### config.mk
export PLATFORM = asap7
export DESIGN_NAME = wave_sched
export DESIGN_NICKNAME = d
export VERILOG_FILES = /design/src/rtl/radar_timing_pkg.sv /design/src/rtl/wave_prof_ram.sv /design/src/rtl/wave_sched.sv
export SDC_FILE = /design/constraint.sdc
export NUM_CORES = 1
export LEC_CHECK = 0
export BUFFER_PORTS_ARGS = -buffer_cell BUFx2_ASAP7_75t_R
export CAP_MARGIN = 30
export CORE_ASPECT_RATIO = 1.4
export CORE_UTILIZATION = 45
export CORNER = BC
export DETAILED_ROUTE_END_ITERATION = 6
export GPL_TIMING_DRIVEN = 0
export HOLD_SLACK_MARGIN = 12.0
export PLACE_DENSITY = 0.68
export SYNTH_ARGS = -nofsm -noshare
export SYNTH_HDL_FRONTEND = slang
export SYNTH_SLANG_ARGS = --single-unit
### constraint.sdc
# times in ps, capacitances in fF
create_clock -name sys_clk -period 1940 [get_ports sys_clk]
set_input_delay 194 -clock sys_clk [delete_from_list [all_inputs] [get_ports sys_clk]]
set_output_delay 194 -clock sys_clk [all_outputs]
set_load 10 [all_outputs]
### src/rtl/radar_timing_pkg.sv
// Shared types for the radar timing path: waveform profile layout, its power-on
// default and the CPI scheduler state encoding.
package radar_timing_pkg;

    typedef struct packed {
        logic [31:0] cpi_delay;
        logic [15:0] pri_period;
        logic [7:0]  pri_num;
        logic [7:0]  pri_pulse_width;
        logic [15:0] start_sample;
        logic [15:0] sample_length;
        logic [7:0]  wave_code;
        logic        first_chirp_dis;
    } prof_t;

    localparam prof_t PROF_DEFAULT = '{
        cpi_delay:       32'd750,
        pri_period:      16'd5275,
        pri_num:         8'd32,
        pri_pulse_width: 8'd50,
        start_sample:    16'd1000,
        sample_length:   16'd4125,
        wave_code:       8'd0,
        first_chirp_dis: 1'b0
    };

    typedef enum logic [1:0] {IDLE, ARM, RUN, DRAIN} state_t;

endpackage

### src/rtl/wave_prof_ram.sv
// Waveform profile table: synchronous write, asynchronous read, every entry
// returns to the default profile on reset.
module wave_prof_ram
    import radar_timing_pkg::*;
#(
    parameter int unsigned N_PROF = 4,
    parameter int unsigned IW     = 2
) (
    input  logic          sys_clk,
    input  logic          rst,
    input  logic          wr_en,
    input  logic [IW-1:0] wr_idx,
    input  prof_t         wr_data,
    input  logic [IW-1:0] rd_idx,
    output prof_t         rd_data
);

    // Full power-of-two depth keeps indexing in range; slots >= N_PROF never take writes.
    localparam int unsigned Depth = 1 << IW;

    prof_t mem_q [Depth];
    prof_t mem_d [Depth];

    always_comb begin
        mem_d = mem_q;
        if (wr_en && (32'(wr_idx) < N_PROF)) begin
            mem_d[wr_idx] = wr_data;
        end
    end

    always_ff @(posedge sys_clk or posedge rst) begin
        if (rst) begin
            for (int i = 0; i < Depth; i++) begin
                mem_q[i] <= PROF_DEFAULT;
            end
        end else begin
            for (int i = 0; i < Depth; i++) begin
                mem_q[i] <= mem_d[i];
            end
        end
    end

    assign rd_data = mem_q[rd_idx];

endmodule

### src/rtl/wave_sched.sv
// CPI-level waveform scheduler: steps through the profile table on CPIE and gates
// the timing generator run enable so it only starts and stops on CPI boundaries.
module wave_sched
    import radar_timing_pkg::*;
#(
    parameter int unsigned N_PROF = 4,
    localparam int unsigned IW    = $clog2(N_PROF)
) (
    input  logic          sys_clk,
    input  logic          rst,
    input  logic          cfg_wr,
    input  logic [IW-1:0] cfg_idx,
    input  logic [104:0]  cfg_prof,
    input  logic          start,
    input  logic          stop,
    input  logic [IW:0]   seq_len,
    input  logic          loop_en,
    input  logic [15:0]   cpi_limit,
    input  logic          cpie,
    output logic [31:0]   cpi_delay,
    output logic [15:0]   pri_period,
    output logic [7:0]    pri_num,
    output logic [7:0]    pri_pulse_width,
    output logic [15:0]   start_sample,
    output logic [15:0]   sample_length,
    output logic [7:0]    wave_code,
    output logic          first_chirp_disable,
    output logic          tmg_run,
    output logic          busy,
    output logic [IW-1:0] prof_idx,
    output logic [15:0]   cpi_cnt,
    output logic          done,
    output logic          cfg_err
);

    state_t        state_q, state_d;
    logic [1:0]    arm_cnt_q, arm_cnt_d;
    logic          stop_q, stop_d;
    logic [IW:0]   seq_len_q, seq_len_d;
    logic          loop_en_q, loop_en_d;
    logic [15:0]   cpi_limit_q, cpi_limit_d;
    prof_t         prof_q, prof_d;
    logic [IW-1:0] prof_idx_q, prof_idx_d;
    logic [15:0]   cpi_cnt_q, cpi_cnt_d;
    logic          tmg_run_q, tmg_run_d;
    logic          done_q, done_d;
    logic          cfg_err_q, cfg_err_d;
    logic          cpie_q, cpie_qq;

    logic          rise, fall;
    logic          seq_valid;
    logic [IW:0]   idx_plus1;
    logic [15:0]   cnt_inc;
    logic          limit_hit, more, run_end;
    logic          load;
    logic [IW-1:0] rd_idx;
    prof_t         rd_prof;

    wave_prof_ram #(
        .N_PROF (N_PROF),
        .IW     (IW)
    ) u_ram (
        .sys_clk (sys_clk),
        .rst     (rst),
        .wr_en   (cfg_wr),
        .wr_idx  (cfg_idx),
        .wr_data (prof_t'(cfg_prof)),
        .rd_idx  (rd_idx),
        .rd_data (rd_prof)
    );

    assign rise      = cpie_q & ~cpie_qq;
    assign fall      = ~cpie_q & cpie_qq;
    assign seq_valid = (seq_len != '0) && (32'(seq_len) <= N_PROF);
    assign idx_plus1 = {1'b0, prof_idx_q} + (IW+1)'(1);
    assign cnt_inc   = cpi_cnt_q + 16'd1;
    assign limit_hit = (cpi_limit_q != '0) && (cnt_inc == cpi_limit_q);
    assign more      = idx_plus1 < seq_len_q;
    assign run_end   = stop_q || limit_hit || (!more && !loop_en_q);

    // Kept apart from the FSM block so the table read path does not loop through it.
    always_comb begin
        load   = 1'b0;
        rd_idx = '0;
        if (state_q == IDLE) begin
            load = start && seq_valid;
        end else if ((state_q == RUN) && rise && !run_end) begin
            load = 1'b1;
            if (more) begin
                rd_idx = idx_plus1[IW-1:0];
            end
        end
    end

    always_comb begin
        state_d     = state_q;
        arm_cnt_d   = arm_cnt_q;
        stop_d      = stop_q;
        seq_len_d   = seq_len_q;
        loop_en_d   = loop_en_q;
        cpi_limit_d = cpi_limit_q;
        prof_d      = prof_q;
        prof_idx_d  = prof_idx_q;
        cpi_cnt_d   = cpi_cnt_q;
        tmg_run_d   = tmg_run_q;
        done_d      = 1'b0;
        cfg_err_d   = 1'b0;

        unique case (state_q)
            IDLE: begin
                if (start) begin
                    if (seq_valid) begin
                        seq_len_d   = seq_len;
                        loop_en_d   = loop_en;
                        cpi_limit_d = cpi_limit;
                        cpi_cnt_d   = '0;
                        arm_cnt_d   = '0;
                        stop_d      = stop;
                        state_d     = ARM;
                    end else begin
                        cfg_err_d = 1'b1;
                    end
                end
            end
            ARM: begin
                if (stop) stop_d = 1'b1;
                // Three cycles lets the generator's parameter sampling settle.
                if (arm_cnt_q == 2'd2) begin
                    tmg_run_d = 1'b1;
                    state_d   = RUN;
                end else begin
                    arm_cnt_d = arm_cnt_q + 2'd1;
                end
            end
            RUN: begin
                if (stop) stop_d = 1'b1;
                if (rise) begin
                    cpi_cnt_d = cnt_inc;
                    if (run_end) state_d = DRAIN;
                end
            end
            DRAIN: begin
                if (fall) begin
                    tmg_run_d = 1'b0;
                    done_d    = 1'b1;
                    stop_d    = 1'b0;
                    state_d   = IDLE;
                end
            end
            default: state_d = IDLE;
        endcase

        if (load) begin
            prof_d     = rd_prof;
            prof_idx_d = rd_idx;
        end
    end

    always_ff @(posedge sys_clk or posedge rst) begin
        if (rst) begin
            state_q     <= IDLE;
            arm_cnt_q   <= '0;
            stop_q      <= 1'b0;
            seq_len_q   <= '0;
            loop_en_q   <= 1'b0;
            cpi_limit_q <= '0;
            prof_q      <= PROF_DEFAULT;
            prof_idx_q  <= '0;
            cpi_cnt_q   <= '0;
            tmg_run_q   <= 1'b0;
            done_q      <= 1'b0;
            cfg_err_q   <= 1'b0;
            cpie_q      <= 1'b0;
            cpie_qq     <= 1'b0;
        end else begin
            state_q     <= state_d;
            arm_cnt_q   <= arm_cnt_d;
            stop_q      <= stop_d;
            seq_len_q   <= seq_len_d;
            loop_en_q   <= loop_en_d;
            cpi_limit_q <= cpi_limit_d;
            prof_q      <= prof_d;
            prof_idx_q  <= prof_idx_d;
            cpi_cnt_q   <= cpi_cnt_d;
            tmg_run_q   <= tmg_run_d;
            done_q      <= done_d;
            cfg_err_q   <= cfg_err_d;
            cpie_q      <= cpie;
            cpie_qq     <= cpie_q;
        end
    end

    assign cpi_delay           = prof_q.cpi_delay;
    assign pri_period          = prof_q.pri_period;
    assign pri_num             = prof_q.pri_num;
    assign pri_pulse_width     = prof_q.pri_pulse_width;
    assign start_sample        = prof_q.start_sample;
    assign sample_length       = prof_q.sample_length;
    assign wave_code           = prof_q.wave_code;
    assign first_chirp_disable = prof_q.first_chirp_dis;
    assign tmg_run             = tmg_run_q;
    assign busy                = (state_q != IDLE);
    assign prof_idx            = prof_idx_q;
    assign cpi_cnt             = cpi_cnt_q;
    assign done                = done_q;
    assign cfg_err             = cfg_err_q;

endmodule

Word level (Yosys, flattened, before mapping)

Cells that the tools add are included.
Widths: inputs -> output; s select.

$add $sub $neg: 3
Order comparisons: 5
Equal/unequal tests: 13
Multiplexer cells: 38
Bitwise gates (word level): 6
Reductions and logical operators: 26

Operators by type and width:

| kind                  | count |
|---|---|
| $bwmux 420            | 1 |
| $mux 105              | 3 |
| $bmux 105 s2          | 1 |
| $demux 105 s2         | 1 |
| $mux 16               | 3 |
| $pmux 16 s2           | 1 |
| $mux 2                | 12 |
| $add 16x1->16 const B | 1 |
| $eq 16x16->1          | 1 |
| $reduce_bool 16->1    | 1 |
| $ne 2x2->1 const B    | 7 |
| $mux 1                | 12 |
| $reduce_and 4->1      | 3 |
| $pmux 2 s4            | 1 |
| $reduce_bool 2->1     | 4 |
| $logic_and 1x1->1     | 7 |
| $eq 2x2->1 const B    | 3 |
| $ge 3x3->1 const B    | 2 |
| $not 2->3             | 2 |
| $reduce_and 3->1      | 2 |
| $reduce_and 6->1      | 1 |
| $pmux 2 s2            | 1 |
| $add 2x1->3 const B   | 1 |
| $le 3x3->1 const B    | 1 |
| other kinds (14)      | 19 |

Register bits: 573
Input port bits: 133
Logic and storage cells: 144

Depth between registers and ports, before layout

Gate-level depths: netlist of the first run.

Depth in word-level cells: 13
Gate-level depth with buffers: 13
Depth with buffers taken out: 8

Hierarchy

A second synthesis of the first run with hierarchy kept.

Cells, all modules: 3105
Area, all modules: 441.322 um2

Modules (own cells, without submodules):

| module        | times used | cells each | area an instance (um2) | seq. area each (um2) |
|---|---|---|---|---|
| wave_prof_ram | 1          | 2329       | 327.059                | 159.214 |
| wave_sched    | 1          | 776        | 114.263                | 57.999 |

Worst setup path before layout of the first run

Ideal clock, no wire load.

Path kind: in2reg
Start point: in seq_len[0]
End point: reg prof_q (netlist bit cpi_delay[0])
Library setup time: 15.0 ps
Arrival: 361.0 ps
Data required time: 1925.0 ps
Path slack: 1564.0 ps
Cell stages on the path: 7
Buffers on the path: 2
Cell sequence: NOR2x1 -> XNOR2x2 -> NAND2x1 -> OA21x2 -> BUFx2 -> BUFx2 -> AO221x1

Cells in the longest elaborated chain, start to end: 4
Elaborated cells between the ends (all ways): 5

Ends and longest elaborated chain:

| item                                                   | RTL line          | RTL |
|---|---|---|
| start: declaration                                     | wave_sched.sv:16  | `input logic [IW:0] seq_len,` |
| $le 3x3->1 / $reduce_bool 3->1 (equally long branches) | wave_sched.sv:74  | `assign seq_valid = (seq_len != '0) && (32'(seq_len) <= N_PROF);` |
| $logic_and 1x1->1 *                                    | wave_sched.sv:74  |  |
| $logic_and 1x1->1 *                                    | wave_sched.sv:86  | `load = start && seq_valid;` |
| $mux 1 *                                               | wave_sched.sv:85  | `if (state_q == IDLE) begin` |
| end signal: assignment                                 | wave_sched.sv:182 | `prof_q <= prof_d;` |
| end: declaration                                       | wave_sched.sv:42  | `prof_t prof_q, prof_d;` |

Mark *: on every way between the ends. The rest lies on a longest branch, timed or not.
A chain may end at the register's enable or synchronous reset.

Final worst setup path of the first run

Start point: reg state_q[1]
End point: out busy

Cells in the longest elaborated chain, start to end: 1

Ends and longest elaborated chain:

| item                     | RTL line          | RTL |
|---|---|---|
| start: declaration       | wave_sched.sv:36  | `state_t state_q, state_d;` |
| start signal: assignment | wave_sched.sv:176 | `state_q <= state_d;` |
| $reduce_bool 2->1        | wave_sched.sv:202 | `assign busy = (state_q != IDLE);` |
| end: declaration         | wave_sched.sv:29  | `output logic busy,` |

Every way passes these cells.

==> flow_metrics.env, run 1 <==
export IMPL_status="finished, final reports clean"
export IMPL_clockRootBuffer="BUFx8"
export IMPL_cts_setup_buffers=0
export IMPL_synth_simple_gate_area_share_pct=11.7
export IMPL_fillers=4748
export IMPL_clock_path_buffers=3
export IMPL_syn_inst=2523
export IMPL_cts_buffers=29
export IMPL_clock_sinks=573
export IMPL_clk_pin_slew_ps=14
export IMPL_track_usage_pct=12.2
export IMPL_max_clock_freq_mhz=2500
export IMPL_vdd_ir_drop_worst_uv=1160
export IMPL_power_uw=1560
export IMPL_wirelength_um=10800
export IMPL_synth_compound_area_share_pct=29.4
export IMPL_hold_viol=0
export IMPL_start_util_pct=45.2
export IMPL_cts_tree="built"
export IMPL_ys_types=34
export IMPL_port_buffers=259
export IMPL_endpoint_kind="output port"
export IMPL_yosys_warnings=1
export IMPL_ys_flop_type="DFFASRHQNx1"
export IMPL_vias=28500
export IMPL_fp_coreArea_um2=908
export IMPL_die_height_um=37.7
export IMPL_htreeDepth=1
export IMPL_std_cell_rows=132
export IMPL_cp_required_ps=1746
export IMPL_drive_gt1_share_pct=36.3
export IMPL_hold_path_depth=1
export IMPL_critPathArrivalTime_ps=207
export IMPL_clk_latency_ps=82
export IMPL_drc=0
export IMPL_fin_crit_ps=401
export IMPL_async_flop_share_pct=100
export IMPL_worstSetupPathType="reg2out"
export IMPL_drt_m2_wl_um=3650
export IMPL_area_growth_pct=17.0
export IMPL_ys_seq_area_share_pct=52.9
export IMPL_relSlewSlack_pct=60.9
export IMPL_tightest_slew_ps=125
export IMPL_r2r_cells=12
export IMPL_io_pins=260
export IMPL_setup_viol=0
export IMPL_postRouteAntennaNets=0
export IMPL_synthesis_area_um2=410
export IMPL_firstDrtPassIters=4
export IMPL_drv_cap=0
export IMPL_antenna_cells=0
export IMPL_gp_congestion=0.585
export IMPL_cts_resized=0
export IMPL_rsz0062_at_grt="no"
export IMPL_wl_m4_um=1160
export IMPL_crit_path_start_kind="flip-flop"
export IMPL_syn_area_per_cell_um2=0.163
export IMPL_synth_xor_area_share_pct=0.547
export IMPL_pre_cts_ws_ps=1494
export IMPL_cts_hold_buffers_added=0
export IMPL_synth_fa_ha_area_share_pct=0
export IMPL_grt_pass1_vias=25800
export IMPL_min_path_type="reg2reg"
export IMPL_grt_max_degree=57
export IMPL_drt_initial_drc_count=662
export IMPL_dr_wl_m3_um=5550
export IMPL_maxSlewViolCount=0
export IMPL_p_per_area_mw_per_mm2=3250
export IMPL_fin_ws_ps=1539
export IMPL_die_x_um=27.5
export IMPL_fin_nets=3530
export IMPL_worstPathMaxFanout=10
export IMPL_dpl_hpwl_um=7700
export IMPL_synth_seq_cells=573
export IMPL_tns_ps=0
export IMPL_fin_crit_sh_pct=20.6
export IMPL_avgViaCountPerCell=7.61
export IMPL_routedWlPerCell_um=2.88
export IMPL_p_leak_uw=0.224
export IMPL_gr_total_overflow=0
export IMPL_worst_clock_skew_ps=10.9
export IMPL_synth_comb_area_leader="compound AO/OA/AOI/OAI gates"
export IMPL_die_area_mm2=0.00104
export IMPL_whs_ps=39.4
export IMPL_grt_pass1_wl_um=15800
-- critical path, stage by stage (launching register included) --
cell and delay (ps):
DFFASRHQNx1 42, BUFx2 27, NAND2x1 25, BUFx2 32
-- state kept, by name, indices dropped and copies added, names as in the netlist, 3 cells and up --
name / count
cpi_cnt: 16
cpi_delay: 32
cpi_limit_q: 16
pri_num: 8
pri_period: 16
pri_pulse_width: 8
sample_length: 16
seq_len_q: 3
start_sample: 16
u_ram.mem_q: 420
wave_code: 8
-- worst paths after layout --
kind / startpoint / end / slack, ps
max in group asynchronous: rst / pri_period[4]$_DFFE_PP1P_ / 1609
worst min-delay path: tmg_run$_DFFE_PP0P_ / tmg_run$_DFFE_PP0P_ / 39
worst min register to register: tmg_run$_DFFE_PP0P_ / tmg_run$_DFFE_PP0P_ / 39
worst max-delay path: state_q[1]$_DFFE_PP0P_ / busy / 1539
min in group asynchronous: rst / wave_code[6]$_DFFE_PP0P_ / 120
worst max register to register: cpi_cnt[2]$_DFFE_PP0P_ / cpi_delay[7]$_DFFE_PP1P_ / 1554
-- final cells by class --
cell class,instances,area (um^2),share of cell area [%]
Tie cell,573,25.1,5.22
Sequential cell,573,217,45.2
Multi-Input combinational cell,1590,171,35.5
Inverter,145,6.37,1.33
Timing Repair Buffer,271,22.7,4.73
Clock buffer,44,11.6,2.43
Clock inverter,7,0.860,0.179
Buffer,214,16.1,3.36
Tap cell,331,9.65,2.01
-- cell usage in the layout, fill, tap and decap left out, drive strengths merged --
cell / count
OA21: 659
DFFASRHQN: 573
TIEHI: 573
BUF: 529
NAND2: 448
INV: 151
AOI21: 109
AOI211: 106
AO221: 106
AO21: 25
OR3: 21
OAI21: 18
XNOR2: 11
AND4: 11
AND2: 11
OR2: 10
AND3: 9
NOR2: 9
OR4: 8
AO32: 7
NOR3: 5
OA211: 5
XOR2: 3
OR5: 2
OA31: 2
AND5: 2
OA222: 1
OA33: 1
AOI22: 1
CKINVDC: 1
-- metrics by stage --
stage | area, um^2 | util, % | std cells
floorplan | 435 | - | 3095
global placement | 464 | 51.1 | 3685
detailed placement | 468 | 51.5 | 3697
CTS | 480 | 52.9 | 3748
global route | 480 | 52.9 | 3748
finish | 480 | 52.9 | 3748
-- routing by layer --
| layer | share of wire (%) | global-route usage (%) |
|---|---|---|
| M7 | 0 | 0 |
| M2 | 34 | 27.2 |
| M4 | 11 | 3.11 |
| M6 | 0 | 0 |
| M5 | 3.9 | 3.17 |
| M3 | 51 | 26.4 |
-- cells by family after synthesis --
logic type | count (synthesis)
other cells | 1
xor+xnor | 14
flops | 573
simple gates | 536
buf+inv | 359
compound gates | 1040
-- Yosys cell counts, types with 7 or more instances --
library cell,count,share of area (%)
AND4x1,11,0.27
OR3x1,21,0.45
AND3x1,9,0.19
OR2x2,10,0.21
BUFx3,8,0.17
NAND2x1,448,9.5
BUFx2,198,3.5
AOI211x1,106,4.5
OAI21x1,18,0.51
AO21x1,25,0.53
OR4x1,8,0.20
NOR2x1,9,0.19
XNOR2x2,11,0.43
AND2x2,10,0.21
AOI21x1,109,3.1
DFFASRHQNx1,573,53
AO221x1,106,3.8
OA21x2,659,16
AO32x1,7,0.20
INVx1,145,1.5
-- power breakdown --
group	total (uW)	switching [uW]	leakage, uW	internal [uW]
Combinational	603	360	0.142	243
Clock	330	157	0.0120	173
Sequential	625	67.4	0.0698	558
Total	1560	585	0.224	974
(Power assumes the default switching activity.)
==> run 2: changes to the inputs <==
--- a/config.mk
+++ b/config.mk
@@ -13,7 +13,7 @@
 export DETAILED_ROUTE_END_ITERATION = 6
 export GPL_TIMING_DRIVEN = 0
 export HOLD_SLACK_MARGIN = 12.0
-export PLACE_DENSITY = 0.68
+export PLACE_DENSITY = 0.7
 export SYNTH_ARGS = -nofsm -noshare
 export SYNTH_HDL_FRONTEND = slang
 export SYNTH_SLANG_ARGS = --single-unit
==> constraint.sdc (replaced) <==
# times in ps, capacitances in fF
create_clock -name sys_clk -period 353 [get_ports sys_clk]
set_input_delay 35.3 -clock sys_clk [delete_from_list [all_inputs] [get_ports sys_clk]]
set_output_delay 35.3 -clock sys_clk [all_outputs]
set_load 10 [all_outputs]
==> run 2 against run 1 <==
  * The run now ends with max-slew violations, negative setup slack unresolved
  * Non-clock buffer count increased by 654
  * Clock skew decreased by 0.65 ps
  * Clock-buffer cell count shrank 3
  * Largest cell class unchanged
==> flow_metrics.env, run 2 (synthesized netlist as in run 1, its figures left out) <==
export IMPL_cp_cell_sequence="BUFx3 > OR4x1 > BUFx6f > XNOR2x2 > AND4x1 > AND4x1 > AND5x2 > OR3x1 > BUFx6f > AND2x4 > BUFx12f > BUFx3 > AO221x1"
export IMPL_layout_common_cells="BUFx2 (1,076), OA21x2 (659), DFFASRHQNx1 (573), TIEHIx1 (573), NAND2x1 (448)"
export IMPL_fin_nets=4184
export IMPL_grt_max_degree=168
export IMPL_status="complete, but fails checks"
export IMPL_drt_m2_wl_um=3800
export IMPL_drive_gt1_share_pct=46.6
export IMPL_p_leak_uw=0.258
export IMPL_critPathArrivalTime_ps=425
export IMPL_highest_layer="M5"
export IMPL_die_area_mm2=0.00104
export IMPL_clk_latency_ps=81
export IMPL_setup_viol=88
export IMPL_postRouteAntennaNets=0
export IMPL_routedWlPerCell_um=2.56
export IMPL_violations="max-slew violations, negative setup slack"
export IMPL_track_usage_pct=12.8
export IMPL_wl_m4_um=1120
export IMPL_cts_tree="built"
export IMPL_clockRootBuffer="BUFx8"
export IMPL_largest_register_ffs=420
export IMPL_cpPeakStageDelay_ps=39
export IMPL_clock_path_buffers=3
export IMPL_gr_total_overflow=0
export IMPL_power_uw=8810
export IMPL_fin_ws_ps=-10.3
export IMPL_dpl_hpwl_um=7550
export IMPL_layout_commonest_cell="BUFx2"
export IMPL_cp_required_ps=415
export IMPL_rsz0062_at_grt="yes"
export IMPL_stdcell_count=4401
export IMPL_fin_crit_sh_pct=103
export IMPL_grt_pass1_vias=28900
export IMPL_die_x_um=27.5
export IMPL_tightest_slew_ps=408
export IMPL_drt_initial_drc_count=709
export IMPL_io_pins=260
export IMPL_p_per_area_mw_per_mm2=16600
export IMPL_htreeDepth=1
export IMPL_vias=31600
export IMPL_start_util_pct=45.2
export IMPL_crit_path_start="cpi_cnt[1]$_DFFE_PP0P_"
export IMPL_antenna_cells=0
export IMPL_worst_clock_skew_ps=10.3
export IMPL_drc=0
export IMPL_gp_congestion=0.587
export IMPL_fin_crit_ps=363
export IMPL_largest_register="u_ram.mem_q"
export IMPL_hold_viol=0
export IMPL_clock_sinks=573
export IMPL_firstDrtPassIters=4
export IMPL_drv_cap=0
export IMPL_min_path_type="in2reg"
export IMPL_vdd_ir_drop_worst_uv=7610
export IMPL_worstSetupPathType="reg2reg"
export IMPL_clk_pin_slew_ps=16
export IMPL_worstPathMaxFanout=7
export IMPL_crit_path_start_kind="flip-flop"
export IMPL_fp_coreArea_um2=908
export IMPL_std_cell_rows=132
export IMPL_dr_wl_m3_um=6100
export IMPL_r2r_start="cpi_cnt[1]$_DFFE_PP0P_"
export IMPL_grt_pass1_wl_um=16700
export IMPL_tns_ps=-356
export IMPL_endpoint_kind="flip-flop"
export IMPL_worstHoldStart="cfg_prof[43]"
export IMPL_wirelength_um=11200
export IMPL_cts_buffers=29
export IMPL_avgViaCountPerCell=7.18
export IMPL_die_height_um=37.7
export IMPL_maxSlewViolCount=156
export IMPL_port_buffers=259
export IMPL_max_clock_freq_mhz=2750
export IMPL_slowest_stage="DFFASRHQNx1"
export IMPL_area_growth_pct=29.0
export IMPL_relSlewSlack_pct=-27.6
export IMPL_place_inst=3689
run 2: power breakdown:
part / total [uW] / switching, uW / internal, uW
clock network: 1740 / 866 / 878
logic: 3620 / 2060 / 1560
registers: 3450 / 372 / 3070
total: 8810 / 3300 / 5510
run 2: area by class of cell:
| cell class | instances | area [um^2] |
|---|---|---|
| fill | 4869 | 379 |
| sequential | 573 | 217 |
| multi-input combinational | 1590 | 171 |
| timing repair buffer | 927 | 69.9 |
| tie | 573 | 25.1 |
| buffer | 212 | 18.3 |
| clock buffer | 41 | 10.8 |
| tap | 331 | 9.65 |
| inverter | 145 | 6.74 |
| clock inverter | 9 | 1.02 |
run 2: critical path, delay by kind of cell, from the launching register on:
kind                      cells  cell delay [ps]
DFF                           1               39
AOI/OAI and AO/OA             1               20
xor gates and xnor gates      1               21
and+or+nand+nor               6              158
buffers and inverters         5               90
run 2: path summary, 6_finish.rpt:
kind,slack (ps),endpoint,depth (start not counted)
min in group asynchronous,20,u_ram.mem_q[240]$_DFFE_PP1P_,6
worst max-delay path,-10,pri_period[0]$_DFFE_PP1P_,13
worst max register to register,-10,pri_period[0]$_DFFE_PP1P_,13
max in group asynchronous,-6,u_ram.mem_q[187]$_DFFE_PP1P_,9
worst min register to register,39,tmg_run$_DFFE_PP0P_,1
worst min-delay path,16,u_ram.mem_q[358]$_DFFE_PP0P_,5
run 2: timing repair:
action                     4_1_cts  5_1_grt
cloned                           2        2
setup endpoints to repair      103      105
hold endpoints to repair       543        1
pin swaps                       26        7
setup buffers                   11        4
gates resized for setup         41       34
hold buffers                   643        1
run 2: stage by stage:
| stage | hold WS [ps] | area, um^2 | util, % | worst slack (ps) |
|---|---|---|---|---|
| after floorplan | 25.3 | 436 | - | 26.9 |
| after global placement | 37.0 | 464 | 51.1 | -186 |
| after detailed placement | 37.0 | 466 | 51.3 | -22.7 |
| after CTS | 12.0 | 527 | 58.1 | -3.46 |
| after global routing | 12.7 | 529 | 58.3 | -14.8 |
| final | 15.8 | 529 | 58.3 | -10.3 |
run 2: metal layers:
metal,global-route usage [%],vias to the layer above
M3,29.1,2092
M2,28.8,18100
M7,0,-
M6,0,0
M5,1.93,0
M4,1.96,202
M1,-,11200
==> run 3: changes to the inputs <==
--- a/config.mk
+++ b/config.mk
@@ -13,7 +13,7 @@
 export DETAILED_ROUTE_END_ITERATION = 6
 export GPL_TIMING_DRIVEN = 0
 export HOLD_SLACK_MARGIN = 12.0
-export PLACE_DENSITY = 0.7
+export PLACE_DENSITY = 0.67
 export SYNTH_ARGS = -nofsm -noshare
 export SYNTH_HDL_FRONTEND = slang
 export SYNTH_SLANG_ARGS = --single-unit
==> run 3 against run 2 <==
  * The run ends with max-slew violations unresolved
  * Register-to-register slack improved by 13 ps
  * Cell area increased by 0.38%
  * Clock skew decreased by 0.10 ps
  * Utilization increased by 0.22 points
  * Die area unchanged
  * Sequential power about the same
  * Via count increased by 2.3%
  * Cell count increased by 0.34%
  * Clock power about the same
  * Critical path depth decreased by 1
  * Sequential cell count unchanged
  * Non-clock buffer count increased by 12
  * Critical endpoint is now sample_length[11]$_DFFE_PP0P_
  * Largest power group unchanged
==> flow_metrics.env, run 3 (synthesized netlist as in run 1, its figures left out) <==
export IMPL_path_buf_inv=4
export IMPL_pre_cts_ws_ps=-24.0
export IMPL_placed_area_um2=466
export IMPL_wl_m4_um=1170
export IMPL_clk_pin_slew_ps=15
export IMPL_clock_sinks=573
export IMPL_area_growth_pct=29.5
export IMPL_hold_viol=0
export IMPL_antenna_cells=0
export IMPL_io_pins=260
export IMPL_worst_clock_skew_ps=10.2
export IMPL_vias=32300
export IMPL_drt_initial_drc_count=777
export IMPL_slowest_stage="DFFASRHQNx1"
export IMPL_fin_crit_sh_pct=99.3
export IMPL_cts_tree="built"
export IMPL_fin_nets=4196
export IMPL_vdd_ir_drop_worst_uv=6520
export IMPL_grt_util_m3_pct=29.8
export IMPL_track_usage_pct=13.1
export IMPL_grt_pass1_wl_um=17300
export IMPL_fin_ws_ps=2.60
export IMPL_die_x_um=27.5
export IMPL_htreeDepth=1
export IMPL_gr_total_overflow=0
export IMPL_violations="max-slew violations"
export IMPL_clock_path_buffers=3
export IMPL_setup_viol=0
export IMPL_fp_coreArea_um2=908
export IMPL_start_util_pct=45.2
export IMPL_dr_wl_m3_um=6320
export IMPL_dpl_hpwl_um=7910
export IMPL_p_per_area_mw_per_mm2=16700
export IMPL_relSlewSlack_pct=-10.7
export IMPL_wirelength_um=11700
export IMPL_drc=0
export IMPL_cp_cell_sequence="OR4x1 > BUFx6f > BUFx6f > OA31x2 > OR4x1 > OAI21x1 > AND5x2 > NOR2x2 > BUFx3 > BUFx4f > AOI211x1 > AO221x1"
export IMPL_rsz0062_at_grt="yes"
export IMPL_gp_congestion=0.599
export IMPL_p_leak_uw=0.262
export IMPL_cp_required_ps=415
export IMPL_clockRootBuffer="BUFx8"
export IMPL_layout_common_cells="BUFx2 (1,061), OA21x2 (659), DFFASRHQNx1 (573), TIEHIx1 (573), NAND2x1 (448)"
export IMPL_cpPeakStageDelay_ps=48
export IMPL_m2_usage_pct=29.1
export IMPL_min_path_type="in2reg"
export IMPL_top_usage_layer="M3"
export IMPL_postRouteAntennaNets=0
export IMPL_largest_register="u_ram.mem_q"
export IMPL_layout_commonest_cell="BUFx2"
export IMPL_clk_latency_ps=81
export IMPL_critPathArrivalTime_ps=412
export IMPL_max_clock_freq_mhz=2850
export IMPL_maxSlewViolCount=41
export IMPL_endpoint_kind="flip-flop"
export IMPL_grt_pass1_vias=29900
export IMPL_stdcell_area_um2=531
export IMPL_port_buffers=259
export IMPL_worstPathMaxFanout=10
export IMPL_grt_max_degree=151
export IMPL_status="complete, but fails checks"
export IMPL_tightest_slew_ps=354
export IMPL_drt_m2_wl_um=3810
export IMPL_firstDrtPassIters=6
export IMPL_drv_cap=0
export IMPL_cp_top_family="simple AND/OR/NAND/NOR gates"
export IMPL_routedWlPerCell_um=2.64
export IMPL_std_cell_rows=132
export IMPL_worstSetupPathType="reg2reg"
export IMPL_cts_buffers=29
export IMPL_drive_gt1_share_pct=46.8
export IMPL_largest_register_ffs=420
export IMPL_die_area_mm2=0.00104
export IMPL_avgViaCountPerCell=7.32
export IMPL_die_height_um=37.7
export IMPL_grt_util_m4_pct=1.98
export IMPL_fin_crit_ps=350
export IMPL_crit_path_start_kind="flip-flop"
## run 3: changes by cell type in the layout (fill, tap and decap cells not counted), moves of 2 or more
cell,before,now
BUFx2,1076,1061
BUFx3,29,51
BUFx4f,15,9
BUFx6f,10,17
BUFx8,7,5
INVx4,2,6
INVx5,3,6
## run 3: layout make-up
class                           count  area [um^2]
Tap cell                          331         9.65
Sequential cell                   573          217
Tie cell                          573         25.1
Fill cell                        4656          377
Inverter                          145         6.74
Timing Repair Buffer              939         71.6
Clock inverter                     16         1.43
Multi-Input combinational cell   1590          171
Buffer                            212         18.4
Clock buffer                       37         10.5
## run 3: worst paths after layout
kind | endpoint | cells past startpoint | slack (ps) | start
worst max register to register | sample_length[11]$_DFFE_PP0P_ | 12 | 3 | cpi_cnt[3]$_DFFE_PP0P_
max in group asynchronous | cpi_delay[3]$_DFFE_PP1P_ | 9 | 89 | rst
worst min register to register | tmg_run$_DFFE_PP0P_ | 1 | 39 | tmg_run$_DFFE_PP0P_
worst min-delay path | u_ram.mem_q[282]$_DFFE_PP0P_ | 5 | 17 | cfg_idx[1]
worst max-delay path | sample_length[11]$_DFFE_PP0P_ | 12 | 3 | cpi_cnt[3]$_DFFE_PP0P_
min in group asynchronous | arm_cnt_q[1]$_DFFE_PP0P_ | 5 | 21 | rst
## run 3: per-layer routing
metal | share of wire (%) | vias up
M1 | - | 11200
M2 | 33 | 18500
M3 | 54 | 2355
M4 | 10 | 263
M5 | 3.0 | 2
M6 | 0 | 0
M7 | 0 | -
## run 3: timing repair
item                                    in CTS  in global routing
hold endpoints to repair                   550                  0
setup buffers                               17                 14
hold buffers                               639                  0
gates cloned                                 1                  2
pin swaps                                    6                 24
resized for setup                           50                 39
endpoints found under the setup margin     106                105
## run 3: per-stage QoR
step	instances	utilization (%)	total power [uW]	hold WS [ps]	setup TNS (ps)
2_1_floorplan	3095	-	6180	25.3	0
3_3_place_gp	3685	51.1	6800	36.6	-12780
3_5_place_dp	3689	51.3	6820	36.7	-1179
4_1_cts	4399	58.1	8830	12.0	-14.7
5_1_grt	4416	58.5	9070	14.3	-34.8
6_report	4416	58.5	8850	16.6	0
## run 3: tightest hold or removal path: cells and delay by family
family / cells / cell delay, ps
compound gates: 1 / 12
simple gates: 2 / 22
buf+inv: 2 / 37
## run 3: where the power goes
group          internal [uW]  switching [uW]
clock network            872             898
logic                   1560            2070
registers               3070             379
total                   5500            3350
